## src/rtl/if_stage.sv

```systemverilog
// Instruction fetch stage: drives the instruction SRAM request for next_pc and
// presents the fetched instruction to ID, buffering it while ID stalls.
module if_stage (
    input  logic        clock,
    input  logic        reset,
    input  logic        id_allow_in,
    input  logic [32:0] id_to_if_branch_bus,
    output logic [64:0] if_to_id_instruction_bus,
    output logic        inst_sram_en,
    output logic [3:0]  inst_sram_wen,
    output logic [31:0] inst_sram_addr,
    output logic [31:0] inst_sram_wdata,
    input  logic [31:0] inst_sram_rdata
);

    localparam logic [31:0] RESET_PC = 32'hBFBF_FFFC;

    typedef struct packed {
        logic        taken;
        logic [31:0] target;
    } branch_bus_t;

    typedef struct packed {
        logic        valid;
        logic [31:0] program_count;
        logic [31:0] instruction;
    } inst_bus_t;

    branch_bus_t branch;
    inst_bus_t   out_bus;

    logic        if_valid;
    logic [31:0] if_pc;
    logic        buf_valid;
    logic [31:0] buf_inst;

    logic        if_ready_go;
    logic        if_allow_in;
    logic [31:0] seq_pc;
    logic [31:0] next_pc;

    assign branch = id_to_if_branch_bus;

    assign if_ready_go = 1'b1;
    assign if_allow_in = !if_valid || (if_ready_go && id_allow_in);
    assign seq_pc      = if_pc + 32'd4;

    // A taken branch only redirects when a delay-slot instruction sits in IF;
    // ID keeps taken asserted until its branch moves on, so nothing is latched.
    assign next_pc = (branch.taken && if_valid) ? branch.target : seq_pc;

    assign inst_sram_en    = if_allow_in;
    assign inst_sram_addr  = next_pc;
    assign inst_sram_wen   = 4'h0;
    assign inst_sram_wdata = 32'h0;

    always_ff @(posedge clock) begin
        if (reset) begin
            if_valid <= 1'b0;
            if_pc    <= RESET_PC;
        end else if (if_allow_in) begin
            if_valid <= 1'b1;
            if_pc    <= next_pc;
        end
    end

    // SRAM data is only valid the cycle after the request, so capture it on the
    // first stall cycle and replay it until ID accepts.
    always_ff @(posedge clock) begin
        if (reset) begin
            buf_valid <= 1'b0;
            buf_inst  <= 32'h0;
        end else if (id_allow_in) begin
            buf_valid <= 1'b0;
        end else if (if_valid && !buf_valid) begin
            buf_valid <= 1'b1;
            buf_inst  <= inst_sram_rdata;
        end
    end

    always_comb begin
        out_bus               = '0;
        out_bus.valid         = if_valid;
        out_bus.program_count = if_pc;
        out_bus.instruction   = buf_valid ? buf_inst : inst_sram_rdata;
    end

    assign if_to_id_instruction_bus = out_bus;

endmodule

```

## config.mk

```make
export PLATFORM = ihp-sg13g2
export DESIGN_NAME = if_stage
export DESIGN_NICKNAME = d
export VERILOG_FILES = /design/src/rtl/if_stage.sv
export SDC_FILE = /design/constraint.sdc
export NUM_CORES = 1
export LEC_CHECK = 0
export BUFFER_PORTS_ARGS = -buffer_cell sg13g2_buf_2
export CAP_MARGIN = 20
export CORE_ASPECT_RATIO = 1.1
export CORE_MARGIN = 35
export CORE_UTILIZATION = 34
export DETAILED_ROUTE_END_ITERATION = 16
export GPL_TIMING_DRIVEN = 0
export PLACE_DENSITY = 0.57
export SKIP_CTS_REPAIR_TIMING = 1
export SLEW_MARGIN = 20
export SYNTH_ARGS = -nofsm -noshare
export SYNTH_HDL_FRONTEND = slang
export SYNTH_SLANG_ARGS = --single-unit
```

## constraint.sdc

```tcl
create_clock -name clock -period 1.8 [get_ports clock]
set_input_delay 0.18 -clock clock [delete_from_list [all_inputs] [get_ports clock]]
set_output_delay 0.18 -clock clock [all_outputs]
set_load 0.01 [all_outputs]
```

* Word level (Yosys, flattened, before mapping)
Index checks and enable logic that the tools add are counted.
** Word-level totals
- Logic and storage cells :: 15
- Output and inout port bits :: 134
- Register bits after elaboration :: 66
- Bits in writable memories :: 0
- Memories :: 0
- Bits in latches :: 0
- Bits in read-only memories :: 0
- Input port bits :: 68
** Operators by class
- $lt $le $gt $ge :: 0
- Multiplexer cells :: 2
- Div/mod/pow operators :: 0
- Shift-type cells :: 0
- Eq/ne operators :: 0
- Bitwise gates (word level) :: 1
- $add $sub $neg :: 1
- Multiply operators :: 0
- Reduce and logical (&&, ||, !) cells :: 7
** Operators by type and width (number)
- $mux W32 :: 2
- $add A32 B3 Y32 const B :: 1
- $logic_and A1 B1 Y1 :: 2
- $logic_not A1 Y1 :: 2
- $reduce_and A2 Y1 :: 1
- $reduce_or A2 Y1 :: 1
- $logic_or A1 B1 Y1 :: 1
- $not A1 Y1 :: 1

* Depth between registers and ports, before layout
Gate-level depths: netlist of run 1.
- Word-level depth :: 3
- Gate-level depth with buffers :: 8

* Worst setup path before layout of run 1
OpenSTA, ideal clock, no wires.
- Path kind :: reg2out
- Start point :: register if_pc[3]
- End point :: output inst_sram_addr[24]
- Data required time :: 1620 ps
- Setup slack :: 311 ps
- Cell stages (with the launch flop) :: 9
- Arrival :: 1309 ps
- Path through :: dfrbpq_1 -> buf_8 -> nand4_1 -> buf_4 -> nor4_2 -> buf_8 -> nand4_1 -> xor2_1 -> a21oi_1
** Between the ends
- Longest elaborated chain between the ends :: 2
** Ends and longest elaborated chain
- start, declared :: RTL line 33 : logic [31:0] if_pc;
- start signal, assigned :: RTL line 63 : if_pc <= next_pc;
- $add A32 B3 Y32 :: RTL line 46 : assign seq_pc = if_pc + 32'd4;
- $mux W32 :: RTL line 50 : assign next_pc = (branch.taken && if_valid) ? branch.target : seq_pc;
- end, declared :: RTL line 11 : output logic [31:0] inst_sram_addr,
Every way passes these cells.

* Final worst setup path of run 1
- Start point :: register if_pc[8]
- End point :: output inst_sram_addr[31]
Same word-level chain as after synthesis.

==> out/results.txt, run 1 <==
The run finished, with violations left. The checks that failed: max-fanout violations, negative setup slack. The routed layout has 5,072 vias. The net count reported at finish was 1,008. Wires add up to 29,420 um.

The first TritonRoute pass finished after 4 iterations. The worst path in the final design needs a cycle of 1.843 ns, including I/O delays and setup. The first global-routing pass estimated 40,570 um of wire.

The net load switching power was 0.001176 W; the count of warnings emitted by yosys was 1. In this design, the stage delay of the slowest critical-path cell is 0.21 ns. Dividing the synthesized area by the synthesized cell count gives 14.19 um2. Summed over all nets, the half-perimeter wirelength after detailed placement is 24,290 um. The tools report the critical path startpoint category as a flop.

For the internal power of the cells, the log shows 0.003867 W. The wire length on Metal4 was 1228 um. Classification of the worst-slack hold path: input pin to flop. Setup repair after global routing could not meet its margin everywhere. The run gives 5,176 as the via count of the first global-routing pass. The data required time at the worst endpoint is 1.62 ns. Number of hold violations in the final report: 0. The horizontal die dimension was 219.6 um; the depth of the CTS H-tree was 4. The logs give 891 for the number of cells in the design after placement and 0.3533 for the effective utilization at floorplan. The die is 234.6 um tall.

In this run, synthesis produced a sequential element count of 66. The remaining antenna violation count after routing is 0, and the total number of placement rows is 42. Power spread over the standard cell area amounts to 412.5 mW/mm2. The tools report the max-fanout violation count as 1.

The share of final-layout standard cells stronger than drive strength 1 works out to 0.2574. Across all register-to-register paths, the minimum setup slack is 0.07 ns. Relative to the synthesized area, the layout overhead comes to 46.02%. The number of clock buffers inserted by TritonCTS is 17. The tools report the number of distinct library cells after synthesis as 33. After detailed routing, the number of remaining DRC violations is 0. The setup path with the least slack is of type flop to output port. Across the run, the number of max-cap violations was 0. The run gives 0.419 as the sequential share of power. The CTS sink count is 66. The switching part of the total power is 0.2332, and the total Metal3 wirelength after detailed routing is 13,230 um. The tools report the final design area excluding fillers as 0.01223 mm2. The top cell types in the final layout, fill and taps aside, are 177 x buf_2, 118 x buf_1, 96 x nand2_1, 66 x tiehi, 58 x a21oi_1. For the part of the total power dissipated in the clock network, the log shows 0.384. The smallest setup slack after layout came out at -0.04291 ns. The root buffer cell was buf_8.

The violation count after the first detailed-route iteration is 258, and the maximum achievable frequency is 0.5426 GHz. The cell count after synthesis is 590, and the area of the placeable core is 0.02370 mm2. Of all nets on the critical path, the largest fanout is 8.

The tools report the final cell count without fillers as 952. The total track usage is 0.07260, and the number of max-slew violations in the final report is 0. Routability-driven placement finished with a final weighted congestion of 0.5761. The logs give 0.5159 for the final core utilization and 0.008373 mm2 for the cell area after synthesis. Share of the clock period used by the worst path: 1.024.

After detailed routing, the average wire length per cell comes to 30.91 um. The logs give 0 for the number of antenna repair diodes and 0.197 for the fraction of power consumed by combinational cells. Share of Yosys cell area claimed by the top area cell type: 0.3861. The worst setup path is captured at an output port.

The top routing layer in use was Metal4. For the pin with the worst max-slew slack, the measured transition is 0.3501 ns. The cell area after placement came out at 0.01086 mm2.

The run gives -0.1451 ns as the final sum of negative setup slack. TritonCTS built the clock tree. The floorplan die area is 0.05152 mm2. For the clock latency at the later pin of the worst-skew pair, the log shows 0.30 ns. The sequential area share after synthesis is 0.3861, and the initial antenna violation count is 0. In this run the static leakage power is 783.3 nW.

Clock-pin slew was measured on the worst setup and hold paths at 0.03 ns. Largest area contributor in the synthesized netlist: dfrbpq_1. The logs give 0.003454 ns for the final clock skew and 17 for the largest net degree at the start of global routing. The average vias per placed instance was 5.328. The detailed router put a total of 14,960 um of wire on Metal2. In the post-synthesis netlist, the biggest area contributors are dfrbpq_1 39%, nand2_1 8.5%, mux2_1 8.0%, a21oi_1 6.4%, buf_1 6.2%. For the buffer levels on the longest clock path, the log shows 2.

The arrival time at the worst endpoint is 1.66 ns. The tap cell count was 0; the number of top-level pins was 202. The worst-case headroom to the max-slew limit is 0.8604, and the peak supply drop is 0.004085 V. The run gives 1,445 as the fill cell total of the finished layout.

Cell with the largest stage delay on the worst path: nor4_2. The count of input and output buffers was 164. The residual overflow from global routing came out at 0. The final number of setup-violating endpoints came out at 5. Traced cell by cell, the critical path runs through buf_8, nand4_1, nor4_2, buf_8, buf_16, buf_16, and4_2, xnor2_1, a21oi_1, buf_2.

Leading cell type in the layout, fill and taps excluded: buf_2.
[metal layers]
layer	vias to the layer above	global-route usage
Metal2	2298	0.1736
Metal1	2627	-
Metal4	0	0.001923
Metal5	-	0
Metal3	147	0.1203
[power groups by stage]
stage | combinational, W | sequential (W) | clock (W)
floorplan | 0.000512 | 0.00212 | 0
global placement | 0.000881 | 0.00212 | 0
detailed placement | 0.000911 | 0.00212 | 0
CTS | 0.000915 | 0.00210 | 0.00197
global route | 0.00109 | 0.00212 | 0.00203
finish | 0.000994 | 0.00211 | 0.00194
[worst max-delay path: cells and delay by family (launching register included)]
| kind | cells | cell delay, ns |
|---|---|---|
| simple gates | 3 | 0.53 |
| flops | 1 | 0.19 |
| compound gates | 1 | 0.08 |
| buf+inv | 5 | 0.44 |
| xor+xnor | 1 | 0.10 |
[metrics by stage]
step	power [W]	worst slack [ns]	hold WS [ns]
3_3_place_gp	0.002996	-0.005343	0.2852
5_1_grt	0.005250	-0.1374	0.03633
2_1_floorplan	0.002628	0.3112	0.2387
4_1_cts	0.004987	-0.5298	0.02539
3_5_place_dp	0.003031	-0.1976	0.2880
6_report	0.005044	-0.04291	0.05866
[worst paths after layout]
| kind | to | from | depth (start not counted) |
|---|---|---|---|
| worst min register to register | buf_inst[27] | buf_inst[27] | 2 |
| worst min-delay path | buf_valid | id_allow_in | 2 |
| worst max register to register | if_pc[31] | if_pc[8] | 14 |
| worst max-delay path | inst_sram_addr[31] | if_pc[8] | 10 |
[synthesized netlist by cell type (all sizes together)]
cell type	n
nor3	10
nand3b	3
xnor2	17
tiehi	1
tielo	1
and3	4
nand2b	7
or2	2
inv	9
buf	90
a22oi	10
dfrbpq	66
xor2	12
nor2b	3
a21oi	59
o21ai	26
nand2	99
mux2	37
a21o	19
nor2	51
and4	5
nand3	20
and2	12
or3	1
dlygate4sd2	1
nor4	8
nand4	10
a221oi	7
[cells by family (layout without fill, tap and decap cells)]
group | after synthesis | after routing | synth area share
AOI/OAI and AO/OA | 121 | 121 | 0.1460
xor gates and xnor gates | 29 | 29 | 0.05027
buffers and inverters | 100 | 362 | 0.09990
DFF | 66 | 66 | 0.3861
muxes | 37 | 37 | 0.08018
other | 2 | 102 | 0.001734
and+or+nand+nor | 235 | 235 | 0.2358
[registers in the layout, summed over array words and instances (netlist names)]
signal,flops
if_valid,1
buf_valid,1
if_pc,32
buf_inst,32
[cell type report]
type	count	area [um2]	area share
clock buffer	17	749.3	0.06129
timing repair buffer	235	2226	0.1821
clock inverter	14	76.20	0.006232
sequential	66	3255	0.2662
multi-input combinational	422	4324	0.3536
inverter	9	54.43	0.004452
tie	102	740.3	0.06054
buffer	87	802.0	0.06559
Power figures use the tool's default switching activity.
==> run 2, diff against run 1 <==
--- a/config.mk
+++ b/config.mk
@@ -9,10 +9,10 @@
 export CAP_MARGIN = 20
 export CORE_ASPECT_RATIO = 1.1
 export CORE_MARGIN = 35
-export CORE_UTILIZATION = 34
+export CORE_UTILIZATION = 51
 export DETAILED_ROUTE_END_ITERATION = 16
 export GPL_TIMING_DRIVEN = 0
-export PLACE_DENSITY = 0.57
+export PLACE_DENSITY = 0.81
 export SKIP_CTS_REPAIR_TIMING = 1
 export SLEW_MARGIN = 20
 export SYNTH_ARGS = -nofsm -noshare
==> run 2 against run 1 <==
  * The run still ends with max-fanout violations, negative setup slack unresolved
  * Non-clock buffer count is 3 lower
  * Maximum frequency shrank 4.1%
  * Setup slack got worse by 0.078 ns
  * Die area down 24%
  * Wire length fell by 3.6%
  * First-iteration DRC count rose by 34%
  * Via count rose by 2.5%
  * Sequential cell count is the same
  * Core utilization increased by 24 points
  * Clock power fell by 40%
  * Combinational power about the same
  * Largest cell class unchanged
  * Highest routed layer is now Metal5
==> out/results.txt, run 2 (synthesis results as in run 1) <==
The total Metal3 wirelength after detailed routing was 12,410 um (-6.2%); the average vias per placed instance was 5.477 (+2.8%). The run gives 0 (unchanged) as the tap cell count. The tools report the internal power of the cells as 0.003207 W (-17%). The sequential cell area in the final layout is 0.003251 mm2 (-0.11%), and the max-fanout violation count is 1 (unchanged).

The final clock skew was 0.004182 ns (+0.0007276 ns). The run gives 0.494 (+0.075) as the sequential share of power. Setup repair after global routing could not meet its margin everywhere.

The global-route wire length before repair is 38,920 um (-4.1%). Slew of the pin with the lowest slew margin: 0.2881 ns (-0.06198 ns). The detailed-route wire length per cell works out to 29.89 um (-3.3%). The final sum of negative setup slack is -0.5168 ns (-0.3717 ns). The run gives 17 (unchanged) as the largest net degree at the start of global routing.

The horizontal die dimension is 192.2 um (-13%), and the number of antenna repair diodes is 0 (unchanged). The number of hold violations in the final report is 0 (unchanged), and the detailed-routing wirelength on Metal2 is 14,170 um (-5.3%). The tools report the final core utilization as 0.7581 (+0.2422).

In this run the worst hold path is classified as input pin to flop. The run gives 1713 um (+39%) as the wire length on Metal4. The clock transition at the registers of the reported paths came out at 0.03 ns (about the same). STA classifies the critical path endpoint as an output port. The setup slack after placement is -0.1553 ns (+0.04233 ns), and the number of cells in the design after placement is 891 (unchanged).

The remaining antenna violation count after routing was 0 (unchanged); the post-detailed-route DRC marker count was 0 (unchanged). The arrival time at the worst endpoint was 1.74 ns (+0.08 ns); the switching part of the total power was 0.2493 (+0.01614). The buffer levels on the longest clock path came out at 2 (unchanged). The smallest setup slack after layout came out at -0.1211 ns (-0.07816 ns). Clock latency at the later pin of the worst-skew pair: 0.33 ns (+0.03 ns). The logs give 0 (unchanged) for the residual overflow from global routing and 0.001065 W (-9.4%) for the net load switching power. The depth of the CTS H-tree was 4 (unchanged). The worst setup path is of the flop to output port kind. The flow ran to the end, but the final reports show violations. The final design area excluding fillers is 0.01188 mm2 (-2.8%), and the maximum achievable frequency is 0.5205 GHz (-4.1%).

For the net count reported at finish, the log shows 1,005 (-0.30%). The run gives 949 (-0.32%) as the final cell count without fillers. Part of the total power dissipated in the clock network: 0.273 (-0.111). In this run the clock root is driven by a buf_4.

The height of the chip is 204.4 um (-13%). The share of the clock period used by the worst path works out to 1.067 (+0.04342). The power density relative to cell area was 359.6 mW/mm2 (-13%). The tools report the via count of the first global-routing pass as 4,901 (-5.3%). For the detailed-router iteration count before antenna repair, the log shows 4 (unchanged). The number of top-level pins was 202 (unchanged). Count of input and output buffers: 164 (unchanged). The largest fanout on the critical path is 7 (-1). The post-synthesis to final-layout area growth is 41.86%, and the cell area after placement is 0.01086 mm2 (unchanged). The fraction of power consumed by combinational cells came out at 0.233 (+0.036). Leading cell type in the layout, fill and taps excluded: buf_2. The share of final-layout standard cells stronger than drive strength 1 is 0.2592 (+0.001867).

The multi-input gate area in the final layout is 0.004338 mm2 (+0.34%), and the via total after detailed routing is 5,198 (+2.5%). In the layout the commonest cells are 181 x buf_2, 111 x buf_1, 96 x nand2_1, 66 x tiehi, 57 x a21oi_1. The number of maximum-capacitance violations is 0 (unchanged), and the number of clock buffers inserted by TritonCTS is 17 (unchanged). For the data required time at the worst endpoint, the log shows 1.62 ns (about the same). The floorplan die area came out at 0.03928 mm2 (-24%). The run gives 66 (unchanged) as the CTS sink count. The fill cell total of the finished layout was 706 (-51%); the effective utilization at floorplan was 0.5344 (+0.1811).

The total track usage came out at 0.09052 (+0.01793). The largest registers in the layout are buf_inst (32), if_pc (32). The violation count after the first detailed-route iteration was 345 (+34%); the final weighted congestion in routability-driven placement was 0.6009 (+4.3%). The logs give 28,370 um (-3.6%) for the detailed-route wire length and 0.01567 mm2 (-34%) for the area of the placeable core. The tools report the detailed placement HPWL as 23,200 um (-4.5%). The worst setup path is launched from a flop. The final reports fail on max-fanout violations, negative setup slack. The run gives 11 (+6) as the final number of setup-violating endpoints. The number of max-slew violations in the final report was 0 (unchanged). The worst-case headroom to the max-slew limit is 0.8851 (+0.02472). TritonCTS built the clock tree.

The initial antenna violation count is 0 (unchanged). The minimum clock period after layout came out at 1.921 ns (+0.07816 ns). The leakage power of the design was 321.6 nW (-59%); the total number of placement rows was 34 (-19%).

The tools report the peak supply drop as 0.01032 V (+150%).
run 2: power by group through the flow:
stage          registers, W  clock network [W]  logic [W]
2_1_floorplan       0.00212                  0   0.000512
3_5_place_dp        0.00212                  0   0.000900
6_report            0.00211            0.00117   0.000996
4_1_cts             0.00210            0.00118   0.000904
5_1_grt             0.00212            0.00125    0.00109
3_3_place_gp        0.00211                  0   0.000858
run 2: area by class of cell:
class | instances | share of cell area
buffer | 89 | 0.06873
tie | 102 | 0.06232
timing repair buffer | 230 | 0.1860
multi-input combinational | 422 | 0.3652
clock inverter | 14 | 0.006415
clock buffer | 17 | 0.03299
inverter | 9 | 0.004582
sequential | 66 | 0.2737
run 2: path summary, 6_finish.rpt:
check | start | endpoint | slack [ns] | cells after the start
worst max-delay path | if_pc[3] | inst_sram_addr[24] | -0.12 | 11
worst min-delay path | inst_sram_rdata[16] | buf_inst[16] | 0.03 | 3
worst max register to register | if_valid | buf_inst[9] | 0.29 | 10
worst min register to register | buf_inst[0] | buf_inst[0] | 0.30 | 2
run 2: critical path, cell delays in order (launching register included):
cell      delay, ns
dfrbpq_2       0.20
buf_8          0.08
nand4_1        0.10
buf_4          0.12
nor4_2         0.13
buf_8          0.13
buf_16         0.07
buf_16         0.06
nand4_1        0.16
xor2_1         0.15
a21oi_1        0.10
buf_2          0.11
run 2: routing by layer:
metal | part of all wire | global-route usage | up-vias
Metal1 | - | - | 2627
Metal2 | 0.50 | 0.2217 | 2313
Metal3 | 0.44 | 0.1449 | 249
Metal4 | 0.060 | 0.003081 | 9
Metal5 | 0.0025 | 0 | -
run 2: metrics by stage:
stage	hold WS [ns]	power (W)
final	0.03016	0.004272
after global routing	0.005965	0.004451
after CTS	0.01020	0.004184
after detailed placement	0.2909	0.003019
after global placement	0.2863	0.002970
after floorplan	0.2387	0.002628
==> run 3, diff against run 2 <==
--- a/config.mk
+++ b/config.mk
@@ -13,6 +13,7 @@
 export DETAILED_ROUTE_END_ITERATION = 16
 export GPL_TIMING_DRIVEN = 0
 export PLACE_DENSITY = 0.81
+export SETUP_SLACK_MARGIN = 0.05
 export SKIP_CTS_REPAIR_TIMING = 1
 export SLEW_MARGIN = 20
 export SYNTH_ARGS = -nofsm -noshare
==> run 3 against run 2 <==
  * The run still ends with max-fanout violations, negative setup slack unresolved
  * First-iteration DRC count grew 3.8%
  * Core utilization grew 0.30 points
  * Non-clock buffer count grew 2
  * Register-to-register slack is essentially flat
  * Sequential share of layout area shrank 0.14 points
  * Combinational power is essentially flat
  * Cell area grew 0.40%
  * Die area is the same
  * Clock power is essentially flat
  * Wire length grew 1.3%
  * Largest cell class unchanged
==> out/results.txt, run 3 (synthesis results as in run 1) <==
The flow ran to the end, but the final reports show violations. The final reports fail on max-fanout violations, negative setup slack. Worst-case headroom to the max-slew limit: 0.9016 (+0.01656). From synthesis to final layout, the design area changed by 42.43%. The largest registers in the layout are buf_inst (32), if_pc (32). The final number of setup-violating endpoints is 11 (unchanged).

The largest individual stage delay along the critical path comes from the cell dfrbpq_2. For the area of the placeable core, the log shows 0.01567 mm2 (unchanged). The final weighted congestion in routability-driven placement is 0.6009 (unchanged). The tools report the final core utilization as 0.7611 (+0.003010). In this design, the largest share of critical-path delay is due to buffers and inverters. The logs give -0.1441 ns (-0.02307 ns) for the smallest setup slack after layout and 5,215 (+0.33%) for the via total after detailed routing. For the final total power, the log shows 0.004290 W (+0.42%).

The detailed placement HPWL is 23,200 um (unchanged). The fill cell total of the finished layout was 699 (-0.99%); the reg2reg setup slack was 0.29 ns (about the same). The run gives 0 (unchanged) as the tap cell count.

The height of the chip is 204.4 um (unchanged), and the clock transition at the registers of the reported paths is 0.03 ns (about the same). The CTS sink count was 66 (unchanged); the detailed-route wire length per cell was 30.21 um (+1.1%). For the data required time at the worst endpoint, the log shows 1.62 ns (about the same).

The tools report the critical path startpoint category as a flop. For the total track usage, the log shows 0.09052 (unchanged). For the number of maximum-capacitance violations, the log shows 0 (unchanged).

The min-delay analysis places its worst path in the category input pin to flop. Final clock skew: 0.004785 ns (+0.0006031 ns). The logs give 17 (unchanged) for the number of clock buffers inserted by TritonCTS and 1,007 (+0.20%) for the net count reported at finish. For the peak supply drop, the log shows 0.01026 V (-0.60%). The largest fanout on the critical path came out at 7 (unchanged). Floorplan die area: 0.03928 mm2 (unchanged). The worst path buffer plus inverter count came out at 6 (unchanged).

The power density relative to cell area is 359.7 mW/mm2 (about the same). The startpoint identified for the worst register-to-register timing path is if_valid. The run gives 0 (unchanged) as the remaining antenna violation count after routing.

Horizontal die dimension: 192.2 um (unchanged). The residual overflow from global routing was 0 (unchanged). TritonCTS built the clock tree. Number of top-level pins: 202 (unchanged). In this run the clock root is driven by a buf_4. The logs give 17 (unchanged) for the largest net degree at the start of global routing and 0.004338 mm2 (unchanged) for the multi-input gate area in the final layout. The run gives 0.5144 GHz (-1.2%) as the maximum achievable frequency. The run gives -0.1553 ns (unchanged) as the setup slack after placement. The slew of the pin with the lowest slew margin is 0.2466 ns (-0.04152 ns). The run gives 0 (unchanged) as the number of antenna repair diodes.

The tools report the max-fanout violation count as 1 (unchanged). Share of final-layout standard cells stronger than drive strength 1: 0.2608 (+0.001558). Sequential cell area in the final layout: 0.003248 mm2 (-0.11%).

Leading cell type in the layout, fill and taps excluded: buf_2. The number of cells on the worst hold path was 3 (unchanged); the worst-case reg-to-reg path depth was 10 (unchanged). For the global-route wire length before repair, the log shows 38,920 um (unchanged). Sink of the worst hold path: buf_inst[16]. The via count of the first global-routing pass is 4,901 (unchanged), and the leakage power of the design is 320.2 nW (-0.44%). The final worst hold slack was 0.02975 ns (-0.0004147 ns). The minimum clock period after layout is 1.944 ns (+0.02307 ns). The start point of the worst hold path was inst_sram_rdata[16].

Traced cell by cell, the critical path runs through buf_8, nand4_1, buf_4, nor4_2, buf_8, buf_16, buf_16, nand4_1, xor2_1, a21oi_1, buf_2. The delay of the slowest cell on the worst path works out to 0.20 ns (about the same). The logs give 34 (unchanged) for the total number of placement rows and 1.76 ns (+0.02 ns) for the arrival time at the worst endpoint.

Setup repair after global routing could not meet its margin everywhere. Leaving out fill and tap cells, the most frequent cells in the layout are 183 x buf_2, 109 x buf_1, 96 x nand2_1, 66 x tiehi, 58 x dfrbpq_1. The clock latency at the later pin of the worst-skew pair is 0.33 ns (about the same), and the number of hold violations in the final report is 0 (unchanged). The share of the clock period used by the worst path came out at 1.080 (+0.01282). The logs give 4 (unchanged) for the depth of the CTS H-tree and 2 (unchanged) for the buffer levels on the longest clock path. In this run the critical register-to-register path is captured at if_pc[15]. For the violation count after the first detailed-route iteration, the log shows 358 (+3.8%).

The tools report the post-detailed-route DRC marker count as 0 (unchanged). The average vias per placed instance was 5.484 (+0.12%); the detailed-route wire length was 28,730 um (+1.3%). The number of max-slew violations in the final report is 0 (unchanged). The count of input and output buffers was 164 (unchanged). The critical path is of the flop to output port type.

The category of the worst setup path capture point is an output port. The initial antenna violation count was 0 (unchanged). Detailed-router iteration count before antenna repair: 4 (unchanged).

Effective utilization at floorplan: 0.5344 (unchanged).
-- run 3: cell count changes in the layout (fill, tap and decap cells not counted) --
cell,change
buf_1,-2
buf_2,+2
buf_8,+2
dfrbpq_1,+2
dfrbpq_2,-2
-- run 3: final cells by class --
class,count,share of cell area
multi-input combinational,422,0.3638
sequential,66,0.2723
timing repair buffer,231,0.1874
buffer,90,0.07059
tie,102,0.06207
clock buffer,17,0.03286
clock inverter,14,0.006390
inverter,9,0.004564
-- run 3: tightest hold or removal path, cell delays in order --
cell and delay, ns:
buf_2 0.06, nand2_1 0.03, a21oi_1 0.05
-- run 3: worst max-delay path by stage --
stage	startpoint	depth (start not counted)	to
2_1_floorplan	if_pc[3]	8	inst_sram_addr[24]
3_3_place_gp	if_pc[3]	9	inst_sram_addr[24]
3_5_place_dp	if_pc[4]	9	inst_sram_addr[24]
4_1_cts	if_pc[4]	9	inst_sram_addr[24]
5_1_grt	if_pc[12]	9	inst_sram_addr[24]
6_report	if_pc[2]	11	inst_sram_addr[24]
-- run 3: layer usage --
layer	up-vias	part of all wire	routed length [um]	GRT usage
Metal5	-	0.0016	47	0
Metal4	4	0.065	1866	0.003081
Metal3	263	0.44	12590	0.1449
Metal2	2314	0.50	14230	0.2217
Metal1	2634	-	-	-
-- run 3: per-stage QoR --
stage / TNS [ns] / area (um2) / instances
floorplan: 0 / 9099 / 690
global placement: 0 / 10590 / 854
detailed placement: -1.606 / 10860 / 891
CTS: -9.868 / 11320 / 922
global route: -2.303 / 11930 / 951
finish: -0.7151 / 11930 / 951
-- run 3: report_power, final --
group | total, W | switching (W) | internal (W)
logic | 0.00101 | 0.000538 | 0.000474
registers | 0.00211 | 0.0000611 | 0.00205
clock network | 0.00117 | 0.000477 | 0.000693
